### src/rtl/sia_rxctl.sv
// sia_rxctl: Wishbone B4 classic slave controller for the SIA V.4 receive path.
// Optional build macro SIA_RXCTL_STALL_EN: empty RXDAT reads stall in DWAIT instead of flagging underrun.
`default_nettype none

module sia_rxctl #(
  parameter int SHIFT_REG_WIDTH = 16,
  parameter int BAUD_RATE_WIDTH = 32,
  parameter int BITS_WIDTH      = 5
) (
  input  logic                       clk_i,
  input  logic                       reset_i,
  input  logic                       cyc_i,
  input  logic                       stb_i,
  input  logic                       we_i,
  input  logic [2:0]                 adr_i,
  input  logic [SHIFT_REG_WIDTH-1:0] dat_i,
  output logic [SHIFT_REG_WIDTH-1:0] dat_o,
  output logic                       ack_o,
  output logic [BITS_WIDTH-1:0]      bits_o,
  output logic [BAUD_RATE_WIDTH-1:0] baud_o,
  output logic                       eedd_o,
  output logic                       eedc_o,
  output logic                       rxq_oe_o,
  output logic                       rxq_pop_o,
  input  logic [SHIFT_REG_WIDTH-1:0] rxq_dat_i,
  input  logic                       rxq_full_i,
  input  logic                       rxq_not_empty_i,
  output logic                       irq_o
);

  localparam logic [2:0] S_IDLE  = 3'd0;
  localparam logic [2:0] S_RACK  = 3'd1;
  localparam logic [2:0] S_DRD   = 3'd2;
  localparam logic [2:0] S_DACK  = 3'd3;
`ifdef SIA_RXCTL_STALL_EN
  localparam logic [2:0] S_DWAIT = 3'd4;
`endif

  localparam logic [2:0] A_RXDAT  = 3'd0;
  localparam logic [2:0] A_STATUS = 3'd1;
  localparam logic [2:0] A_CONFIG = 3'd2;
  localparam logic [2:0] A_BAUDLO = 3'd3;
  localparam logic [2:0] A_BAUDHI = 3'd4;

  logic [2:0]                 state;
  logic [2:0]                 state_nxt;
  logic                       req_we;
  logic [2:0]                 req_adr;
  logic                       ien;
  logic                       underrun;
  logic [15:0]                baud_lo;
  logic [SHIFT_REG_WIDTH-1:0] rd_mux;
  logic [SHIFT_REG_WIDTH-1:0] cfg_rd;
  logic [SHIFT_REG_WIDTH-1:0] baud_hi_rd;
  logic                       req;
  logic                       fifo_rd;
  logic                       reg_wr;
  logic                       underrun_set;
  logic                       underrun_clr;

  assign req     = cyc_i & stb_i;
  assign fifo_rd = req & ~we_i & (adr_i == A_RXDAT);
  assign reg_wr  = (state == S_RACK) & req_we;

  assign ack_o     = (state == S_RACK) | (state == S_DACK);
  assign rxq_oe_o  = (state == S_DRD)  | (state == S_DACK);
  assign rxq_pop_o = (state == S_DACK);

`ifdef SIA_RXCTL_STALL_EN
  assign underrun_set = 1'b0;
`else
  assign underrun_set = (state == S_IDLE) & fifo_rd & ~rxq_not_empty_i;
`endif
  assign underrun_clr = reg_wr & (req_adr == A_STATUS) & dat_i[2];

  always_comb begin
    cfg_rd                 = '0;
    cfg_rd[BITS_WIDTH-1:0] = bits_o;
    cfg_rd[8]              = eedd_o;
    cfg_rd[9]              = eedc_o;
    cfg_rd[15]             = ien;
  end

  // Upper baud bits, zero-extended when the divisor is narrower than 32 bits
  always_comb begin
    baud_hi_rd                      = '0;
    baud_hi_rd[BAUD_RATE_WIDTH-17:0] = baud_o[BAUD_RATE_WIDTH-1:16];
  end

  always_comb begin
    rd_mux = '0;
    case (adr_i)
      A_STATUS: rd_mux[3:0] = {irq_o, underrun, rxq_full_i, rxq_not_empty_i};
      A_CONFIG: rd_mux      = cfg_rd;
      A_BAUDLO: rd_mux      = baud_lo;
      A_BAUDHI: rd_mux      = baud_hi_rd;
      default:  rd_mux      = '0;
    endcase
  end

  always_comb begin
    state_nxt = S_IDLE;
    case (state)
      S_IDLE: begin
        if (!req)
          state_nxt = S_IDLE;
        else if (fifo_rd && rxq_not_empty_i)
          state_nxt = S_DRD;
`ifdef SIA_RXCTL_STALL_EN
        else if (fifo_rd)
          state_nxt = S_DWAIT;
`endif
        else
          state_nxt = S_RACK;
      end
      S_RACK: state_nxt = S_IDLE;
      S_DRD:  state_nxt = cyc_i ? S_DACK : S_IDLE;
      S_DACK: state_nxt = S_IDLE;
`ifdef SIA_RXCTL_STALL_EN
      S_DWAIT: begin
        if (!cyc_i)
          state_nxt = S_IDLE;
        else if (rxq_not_empty_i)
          state_nxt = S_DRD;
        else
          state_nxt = S_DWAIT;
      end
`endif
      default: state_nxt = S_IDLE;
    endcase
  end

  always_ff @(posedge clk_i or negedge reset_i) begin
    if (!reset_i) begin
      state    <= S_IDLE;
      req_we   <= 1'b0;
      req_adr  <= '0;
      dat_o    <= '0;
      bits_o   <= '0;
      baud_o   <= '0;
      baud_lo  <= '0;
      eedd_o   <= 1'b0;
      eedc_o   <= 1'b0;
      ien      <= 1'b0;
      underrun <= 1'b0;
      irq_o    <= 1'b0;
    end else begin
      state <= state_nxt;
      irq_o <= ien & rxq_not_empty_i;

      if (state == S_IDLE && req) begin
        req_we  <= we_i;
        req_adr <= adr_i;
        if (state_nxt == S_RACK && !we_i)
          dat_o <= rd_mux;
      end

      if (state == S_DRD && cyc_i)
        dat_o <= rxq_dat_i;

      // Set has priority over a simultaneous write-one-to-clear
      if (underrun_set)
        underrun <= 1'b1;
      else if (underrun_clr)
        underrun <= 1'b0;

      // Writes commit at the end of the ack cycle, so they are visible the cycle after ack
      if (reg_wr) begin
        case (req_adr)
          A_CONFIG: begin
            bits_o <= dat_i[BITS_WIDTH-1:0];
            eedd_o <= dat_i[8];
            eedc_o <= dat_i[9];
            ien    <= dat_i[15];
          end
          A_BAUDLO: baud_lo <= dat_i;
          A_BAUDHI: baud_o  <= {dat_i[BAUD_RATE_WIDTH-17:0], baud_lo};
          default: ;
        endcase
      end
    end
  end

endmodule

`default_nettype wire
### config.mk
export PLATFORM = ihp-sg13g2
export DESIGN_NAME = sia_rxctl
export DESIGN_NICKNAME = d
export VERILOG_FILES = /design/src/rtl/sia_rxctl.sv
export SDC_FILE = /design/constraint.sdc
export NUM_CORES = 1
export LEC_CHECK = 0
export ABC_AREA = 1
export BUFFER_PORTS_ARGS = -buffer_cell sg13g2_buf_2
export CAP_MARGIN = 20
export CORE_MARGIN = 35
export CORE_UTILIZATION = 32
export CTS_CLUSTER_SIZE = 8
export DETAILED_ROUTE_END_ITERATION = 6
export HOLD_SLACK_MARGIN = 0.06
export PLACE_DENSITY_LB_ADDON = 0.1
export SETUP_SLACK_MARGIN = 0.05
export SYNTH_ARGS = -nofsm -noshare
export SYNTH_HDL_FRONTEND = slang
export SYNTH_SLANG_ARGS = --single-unit
### constraint.sdc
create_clock -name clk_i -period 1.3 [get_ports clk_i]
set_input_delay 0.39 -clock clk_i [delete_from_list [all_inputs] [get_ports clk_i]]
set_output_delay 0.39 -clock clk_i [all_outputs]
set_load 0.03 [all_outputs]
# After elaboration in Yosys (flattened, before gate mapping)
# Cells that the tools add are included.
# word_totals
inputBits	42
output_inout_bits	59
word_cells	62
register_bits	81
# op_classes
reduce_logical	14
muxes	11
n_eq_ne	12
n_bitwise	13
# op_table
cell	count
16-bit 2-to-1 mux	3
12-bit case mux with 3 select lines	1
3-bit by 2-bit equality test with 1-bit output, second input constant	6
4-bit case mux with 4 select lines	1
3-bit by 1-bit equality test with 1-bit output, second input constant	4
1-bit AND	9
2-bit AND reduction	4
3-bit equality test, second input constant	2
3-bit zero test	2
2-bit 2-to-1 mux	3
3-bit case mux with 2 select lines	1
2-bit nonzero test	3
1-bit logical AND	4
1-bit 2-to-1 mux	2
1-bit inverter	2
1-bit OR	2
1-bit zero test	1

# Logic depth before layout (Yosys ltp)
# Gate-level depths: netlist of the first run.
# logic_depth
ltp_word	12
depth_mapped	10

# Worst setup path before layout of the first run
# No wires, ideal clock.
# synth_path
path_type	input to register
from	input port adr_i[1]
to	register dat_o[9]
t_required_ns	1.183
setup_time_ns	0.117
stages	9
slack_ns	0.181
arrival_ns	1.002
cell_sequence	buf_8 -> nor3_2 -> buf_8 -> nand2_1 -> nand2_1 -> nor2_1 -> nor2_1 -> nand2_1 -> nand2_1
# synth_via
elab_chain_cells	10
word_cells_on_any_way	17
cone_classes	eq/ne (4); mux (7); bitwise (1); reduce/logical (5)
# synth_lines
item	line	source
start, declared	15	input logic [2:0] adr_i,
3-bit zero test	62	assign fifo_rd = req & ~we_i & (adr_i == A_RXDAT);
1-bit AND	62	
1-bit logical AND	107	else if (fifo_rd && rxq_not_empty_i)
2-bit 2-to-1 mux	107	
2-bit 2-to-1 mux	105	if (!req)
3-bit case mux with 2 select lines	103	case (state)
3-bit by 1-bit equality test with 1-bit output	154	if (state_nxt == S_RACK && !we_i)
1-bit logical AND	154	
2-bit nonzero test (no line)	-	
2-bit AND reduction (no line)	-	
end signal, assigned	155	dat_o <= rd_mux;
end signal, assigned	159	dat_o <= rxq_dat_i;
end, declared	17	output logic [SHIFT_REG_WIDTH-1:0] dat_o,
# Parallel ways exist; a longest one is shown, timed or not. The select of a mux whose other input is x is not followed.
# A chain may end at the register's enable or synchronous reset.

# Worst setup path in the final report of the first run
# layout_path
from	register state[0]
to	output port rxq_pop_o
# layout_via
elab_chain_cells	1
# layout_lines
item	line	source
start, declared	45	logic [2:0] state;
start signal, assigned	148	state <= state_nxt;
3-bit by 2-bit equality test with 1-bit output	67	assign rxq_pop_o = (state == S_DACK);
end, declared	24	output logic rxq_pop_o,
# Every way passes these cells.

==> results list, run 1 <==
* Result of the run: finished, violations left
- The checks that failed: fanout limit.
- The critical path in this run is classified as reg2out.
* Die Y: 218 um
- At the placement stage, the worst setup path has a slack of 0.00764 ns.
- After synthesis, the mean cell area works out to 15.2 um2.
- Full die area: 47,400 um2
- Number of buffers between clock root and the deepest sink: 2
* Critical Path Start Type: register
* Worst R2R End: baud_o[14]$_DFFE_PN0P_
- The cell count after synthesis came out at 460.
* Register clock-pin slew on the reported worst setup and hold paths: 0.03 ns
* Pin count of the biggest net entering global routing: 17
- Walking the worst path, the cells encountered are nand2_1 > inv_1 > buf_2.
* Final hold vios: 0
- Along the worst hold path, the cell count comes to 3.
* Clock sink count: 80
- In the global route stage, overall resource usage came out at 0.0493.
* Finished Layout Cells: 620
- Layout overhead on the synthesized area: 29.1%
- Post-Syn Nets: 502
* Flops & latches, synth: 80
- After detailed routing, the average wire length per cell comes to 28.5 um.
* Global route overflow: 0
* Detailed router's first-iteration violation count: 124
- Path class of the lowest-slack min-delay path: in2reg
* Top cells by area, synth: sg13g2_dfrbpq_1, sg13g2_nand2_1, sg13g2_o21ai_1
* Cell taking the most area after synthesis: sg13g2_dfrbpq_1
- Critical register-to-register path startpoint: state[0]$_DFF_PN0_
- Dominant delay contributor by cell family on the critical path: flip-flops
* Placer Congestion: 0.529
* Final-layout setup total negative slack: 0 ns
* Number of distinct standard cells referenced by the synthesized netlist: 22
- On the critical path, the stage with the largest delay is an instance of sg13g2_dfrbpq_1.
* Starting utilization of the core area: 0.330
- In this run the most critical hold path is launched from dat_i[14].
- Pwr/cell area: 1020 nW/um2
- TritonCTS built the clock tree.
* Number of fill cells: 1,381
- Synth warn: 1
- Residual DRC: 0
- Tap cell instance count: 0
- CTS root buffer: sg13g2_buf_8
- For this design the top-level I/O count stands at 101.
- Fmax achieved: 880 MHz
- Static power due to leakage: 804 nW
- Setup violations remaining at the end of the flow were counted as 0.
- The number of max-slew violations in the final report came to 0.
* Max IR drop VDD: 0.0320 V
- Number of cell instances on the worst register-to-register path: 6
- Measured along the x axis, the die boundary spans 218 um.
* Post-synth top area share: 0.561
- Max FO, Critical Path: 4
* # port buffers: 100
* Fraction of final layout cells with drive strength greater than 1: 0.253
* Setup repair after global routing missed its margin: no
* WHS Endpoint: baud_lo[14]$_DFFE_PN0P_
- Share of the clock period used by the worst path after layout: 0.874
- Measured against its own limit, the worst slew margin works out to 0.899.
* Cell Rows: 38
- Routed wire length: 17.7 mm
- CTS built an H-tree with a depth of 4.
- 0 antenna diodes ended up in the layout.
- ANT nets after route: 0
* Slew @ Worst Pin: 0.252 ns
- The max-fanout violation count is 1.
* Setup slack of the most critical reg-to-reg path: 0.18 ns
- Max-cap viol count: 0
- After detailed routing, the number of vias per cell comes to 5.39.
- The number of buffers and inverters on the critical path is 2.
- Slack of the critical path: 0.164 ns
- The worst setup path is captured at a primary output.
- At the worst endpoint, the required time is 0.91 ns.
* Number of buffers created by CTS: 17
* Part of the Yosys area used for sequential elements: 0.561
- Vias post-DR: 3,343
* Dpl cells: 601
- Antenna violations before repair: 0
- After layout, the minimum clock period comes to 1.14 ns.
- The core region is 21,200 um2.
* Post-CTS Hold Buffers: 0
* Largest stage delay on the critical path: 0.23 ns
* Pre-Repair DR Iteration Count: 6
- Cell area after synthesis: 6980 um2
* Detail Placement HPWL: 14.5 mm
- The via count of the first global-routing pass is 3,576.
- The net count of the finished layout is 664.
* Source-to-sink clock delay at the later pin of the worst-skew pair: 0.30 ns
- The first global-routing pass estimated 25.4 mm of wire.
- The clock arrives with 0.00475 ns of skew.
* Crit path arrival time: 0.75 ns
worst reg2reg max path, stage by stage, from the launching register on:
cell,delay (ns)
sg13g2_dfrbpq_1,0.23
sg13g2_inv_4,0.04
sg13g2_nor3_2,0.13
sg13g2_nand4_1,0.18
sg13g2_buf_4,0.14
sg13g2_buf_1,0.14
sg13g2_o21ai_1,0.12
per-stage QoR:
| step | hold WS (ns) | util | total power (W) | cell area, um2 |
|---|---|---|---|---|
| floorplan | 0.259 | - | 0.00569 | 6980 |
| global placement | 0.280 | 0.389 | 0.00663 | 8240 |
| detailed placement | 0.280 | 0.389 | 0.00663 | 8240 |
| CTS | 0.247 | 0.425 | 0.00931 | 8990 |
| global route | 0.249 | 0.426 | 0.00959 | 9010 |
| finish | 0.261 | 0.426 | 0.00916 | 9010 |
registers in the layout, summed over array words and instances (netlist names):
| name | cells |
|---|---|
| baud_lo | 16 |
| baud_o | 32 |
| bits_o | 5 |
| dat_o | 16 |
| eedc_o | 1 |
| eedd_o | 1 |
| ien | 1 |
| irq_o | 1 |
| req_adr | 3 |
| req_we | 1 |
| state | 2 |
| underrun | 1 |
where the power goes:
part	internal (W)	switching (W)
combinational	0.000640	0.00118
sequential	0.00435	0.000342
clock	0.00184	0.000805
total	0.00683	0.00233
kinds of logic (layout without fill, tap and decap cells):
| group | after synthesis | in the layout | share of synthesized area |
|---|---|---|---|
| AND/OR/NAND/NOR | 247 | 247 | 0.275 |
| flip-flops | 80 | 80 | 0.561 |
| AO/OA/AOI/OAI | 67 | 67 | 0.0881 |
| buffers and inverters | 66 | 226 | 0.0759 |
worst max-delay path by stage:
stage	slack, ns	from	to	depth (start not counted)
after global routing	0.06	state[0]$_DFF_PN0_	baud_o[9]$_DFFE_PN0P_	6
after floorplan	0.18	adr_i[1]	dat_o[9]$_DFFE_PN0P_	9
final	0.16	state[0]$_DFF_PN0_	rxq_pop_o	3
after CTS	0.09	state[0]$_DFF_PN0_	baud_lo[5]$_DFFE_PN0P_	8
after detailed placement	0.008	adr_i[0]	dat_o[1]$_DFFE_PN0P_	11
after global placement	0.03	adr_i[2]	dat_o[8]$_DFFE_PN0P_	11
synth_stat cells (all sizes together):
| master | instances |
|---|---|
| nand2 | 189 |
| nor3 | 9 |
| a21oi | 12 |
| o21ai | 53 |
| dfrbpq | 80 |
| nor2 | 26 |
| nor2b | 9 |
| nand4 | 1 |
| nand2b | 4 |
| a21o | 2 |
| inv | 46 |
| buf | 20 |
| nand3 | 9 |
final cells by class:
class                           instances  area (um2)  share of cell area
Sequential cell                        80        3920               0.435
Multi-Input combinational cell        314        2530               0.281
Timing Repair Buffer                  163        1550               0.172
Clock buffer                           17         749              0.0832
Inverter                               46         258              0.0286
layer usage:
| metal | wire length (um) | GRT usage |
|---|---|---|
| Metal2 | 8840 | 0.109 |
| Metal3 | 8750 | 0.0891 |
| Metal4 | 100 | 0 |
| Metal5 | 0 | 0 |
placed cells by master, fill, tap and decap left out, drive strengths merged:
cell type	count
a21o	2
a21oi	12
buf	180
dfrbpq	80
inv	46
nand2	189
nand2b	4
nand3	9
nand4	1
nor2	26
nor2b	9
nor3	9
o21ai	53
repair_timing:
action	4_1_cts	5_1_grt
gates resized for setup	0	3
setup buffers	0	2
setup endpoints to repair	0	15
No activity file was read; power rests on OpenSTA's default activity.
==> inputs of run 2 (changes only) <==
==> constraint.sdc (replaced) <==
create_clock -name clk_i -period 1.3 [get_ports clk_i]
set_input_delay 0.065 -clock clk_i [delete_from_list [all_inputs] [get_ports clk_i]]
set_output_delay 0.065 -clock clk_i [all_outputs]
set_load 0.03 [all_outputs]
==> run 2 against run 1 <==
The run still ends with fanout limit unresolved. Clock power hardly changed. Worst setup slack worse by 0.034 ns. Flip-flop and latch count stayed put. Sequential power hardly changed. Critical path type is now in2reg. Critical endpoint is now req_we$_DFFE_PN0P_. Largest cell class unchanged.
==> results list, run 2 (synthesis gave the netlist of run 1 again) <==
- Die width: 218 um (unchanged)
- In the final layout, the registers with the most flip-flops are baud_o (32), baud_lo (16), dat_o (16).
- The number of setup violations in the final report is 0 (unchanged).
- Most frequent standard cell in the layout excluding fill and tap cells: sg13g2_nand2_1
* Pre-Repair DR Iteration Count: 4 (-2)
- The tree is rooted in a sg13g2_buf_8.
- Global route overflow: 0 (unchanged)
- Result of the run: finished, violations left
- Share of the clock period used by the worst path after layout: 0.900 (+0.0265)
- Fraction of final layout cells with drive strength greater than 1: 0.233 (-0.0198)
* Highest-count cells in the layout ignoring fill and taps: sg13g2_nand2_1, sg13g2_buf_2, sg13g2_dfrbpq_1
- Fin nets: 691 (+4.1%)
- The delay of the slowest critical-path stage was 0.37 ns (+0.14 ns).
- The remaining number of nets flagged by the antenna check after routing was 0 (unchanged).
* Max FO, Critical Path: 8 (+4)
- The number of max-slew violations in the final report was 0 (unchanged).
- Via count of the first global-routing pass: 3,708 (+3.7%)
* Full die area: 47,400 um2 (unchanged)
* Vias per cell: 5.35 (-0.73%)
- Register with the most flip-flops: baud_o
- The min-delay analysis places its worst path in the category in2reg.
* Number of buffers created by CTS: 17 (unchanged)
- Max-cap viol count: 0 (unchanged)
- Min Clock Period, post-route: 1.17 ns (+0.0344 ns)
- Static power due to leakage: 791 nW (-1.6%)
- Slew @ Worst Pin: 0.307 ns (+0.0548 ns)
* Setup repair after global routing missed its margin: no
- The data required time at the worst endpoint was 1.46 ns (+0.55 ns).
- Violations in the final reports: fanout limit
- The DRC violation count after routing is 0 (unchanged).
- The worst setup skew after layout came to 0.00485 ns (+0.0000986 ns).
- Most prevalent standard cell on the critical path: sg13g2_nand2_1
* Clock sink count: 80 (unchanged)
- The max-slew headroom at the worst pin was 0.878 (-0.0219).
- Power consumption: 0.00920 W (+0.43%)
- Die Y: 218 um (unchanged)
- The number of tap instances came to 0 (unchanged).
* Layout overhead on the synthesized area: 35.5%
- The wire length of the first global-routing pass was 26.2 mm (+3.5%).
- Wire length on Metal4: 80 um (-20%)
* Boundary pin count: 101 (unchanged)
- Dpl cells: 589 (-2.0%)
* Register clock-pin slew on the reported worst setup and hold paths: 0.03 ns (about the same)
* Finished Layout Cells: 647 (+4.4%)
* Clock tree from TritonCTS: built
- Metal2 WL: 9.23 mm (+4.4%)
- Fmax achieved: 854 MHz (-2.9%)
- The routed wire length is 18.1 mm (+2.1%).
* Core box area: 21,200 um2 (unchanged)
- The data arrival time at the worst-slack endpoint came to 1.33 ns (+0.58 ns).
- The setup path with the least slack is of type in2reg.
* CP Capture Type: register
* Detail Placement HPWL: 14.6 mm (+0.53%)
- Detailed router's first-iteration violation count: 134 (+8.1%)
* Antenna violations before repair: 0 (unchanged)
* Pin count of the biggest net entering global routing: 17 (unchanged)
* Total Routing Usage GR: 0.0505 (+0.00120)
- The initial core utilization came to 0.330 (unchanged).
- Cell Rows: 38 (unchanged)
- The final-layout setup total negative slack came to 0 ns (unchanged).
* Flip-flop count of the largest register after layout: 32 (unchanged)
* Wirelength per Cell: 27.9 um (-2.2%)
- Sum of Metal3 wire segment lengths after detailed routing: 8.75 mm (about the same)
- For this design, the slowest cell found on the critical path is sg13g2_dlygate4sd3_1.
* Critical Path Start Type: input port
- Max IR drop VDD: 0.0127 V (-60%)
* Diodes inserted: 0 (unchanged)
* Vias post-DR: 3,463 (+3.6%)
* Number of H-tree levels: 4 (unchanged)
- The areal power density over the cells was 973 nW/um2 (-4.4%).
- Source-to-sink clock delay at the later pin of the worst-skew pair: 0.30 ns (about the same)
- Hold Worst Slack: 0.0788 ns (-0.182 ns)
* Final hold vios: 0 (unchanged)
- Max-fanout violation count: 1 (unchanged)
- The count of buffers inserted at the top-level ports came to 100 (unchanged).
- The largest buffer count on any clock path is 2 (unchanged).
- Placer Congestion: 0.527 (-0.30%)
- CP Cell Sequence: dlygate4sd3_1 > buf_2 > nand2_1 > inv_1 > dlygate4sd3_1 > nand2_1 > buf_1 > nand2_1 > o21ai_1
## run 2: final cells by class
| class | count | area [um2] |
|---|---|---|
| clock buffers | 17 | 749 |
| inverters | 46 | 259 |
| repair buffers | 190 | 2000 |
| flip-flops and latches | 80 | 3920 |
| fillers | 1323 | 11700 |
| multi-input cells | 314 | 2530 |
## run 2: timing repair
item | 4_1_cts | 5_1_grt
setup endpoints to repair | 0 | 19
setup buffers | 0 | 1
resized for setup | 0 | 3
hold buffers | 40 | 0
endpoints found under the hold margin | 63 | 0
## run 2: worst max-delay path, delay by kind of cell
kind	cells	cell delay, ns
buffers and inverters	5	1.03
and+or+nand+nor	3	0.17
AOI/OAI and AO/OA	1	0.06
## run 2: per-layer routing
metal | track usage | part of all wire
Metal3 | 0.0884 | 0.48
Metal5 | 0 | 0
Metal2 | 0.116 | 0.51
Metal4 | 0 | 0.0044
## run 2: per-stage QoR
stage,area [um2],util,worst slack [ns]
6_report,9460,0.447,0.129
5_1_grt,9460,0.447,0.0523
4_1_cts,9450,0.446,0.109
3_5_place_dp,8050,0.380,0.108
3_3_place_gp,8050,0.380,0.146
2_1_floorplan,6980,-,0.222
## run 2: path summary, 6_finish.rpt
| kind | startpoint | to | slack [ns] | cells after the start |
|---|---|---|---|---|
| worst max-delay path | cyc_i | req_we$_DFFE_PN0P_ | 0.13 | 9 |
| worst min-delay path | rxq_dat_i[3] | dat_o[3]$_DFFE_PN0P_ | 0.08 | 5 |
| worst max register to register | state[0]$_DFF_PN0_ | baud_lo[0]$_DFFE_PN0P_ | 0.17 | 8 |
| worst min register to register | baud_o[15]$_DFFE_PN0P_ | baud_o[15]$_DFFE_PN0P_ | 0.29 | 2 |
| max in group asynchronous | reset_i | dat_o[12]$_DFFE_PN0P_ | 0.45 | 4 |
| min in group asynchronous | reset_i | baud_o[13]$_DFFE_PN0P_ | 0.35 | 2 |
## run 2: power by group
part	total, W	switching [W]	internal [W]
Clock	0.00262	0.000782	0.00184
Sequential	0.00470	0.000347	0.00435
Combinational	0.00188	0.00119	0.000691
Total	0.00920	0.00232	0.00689
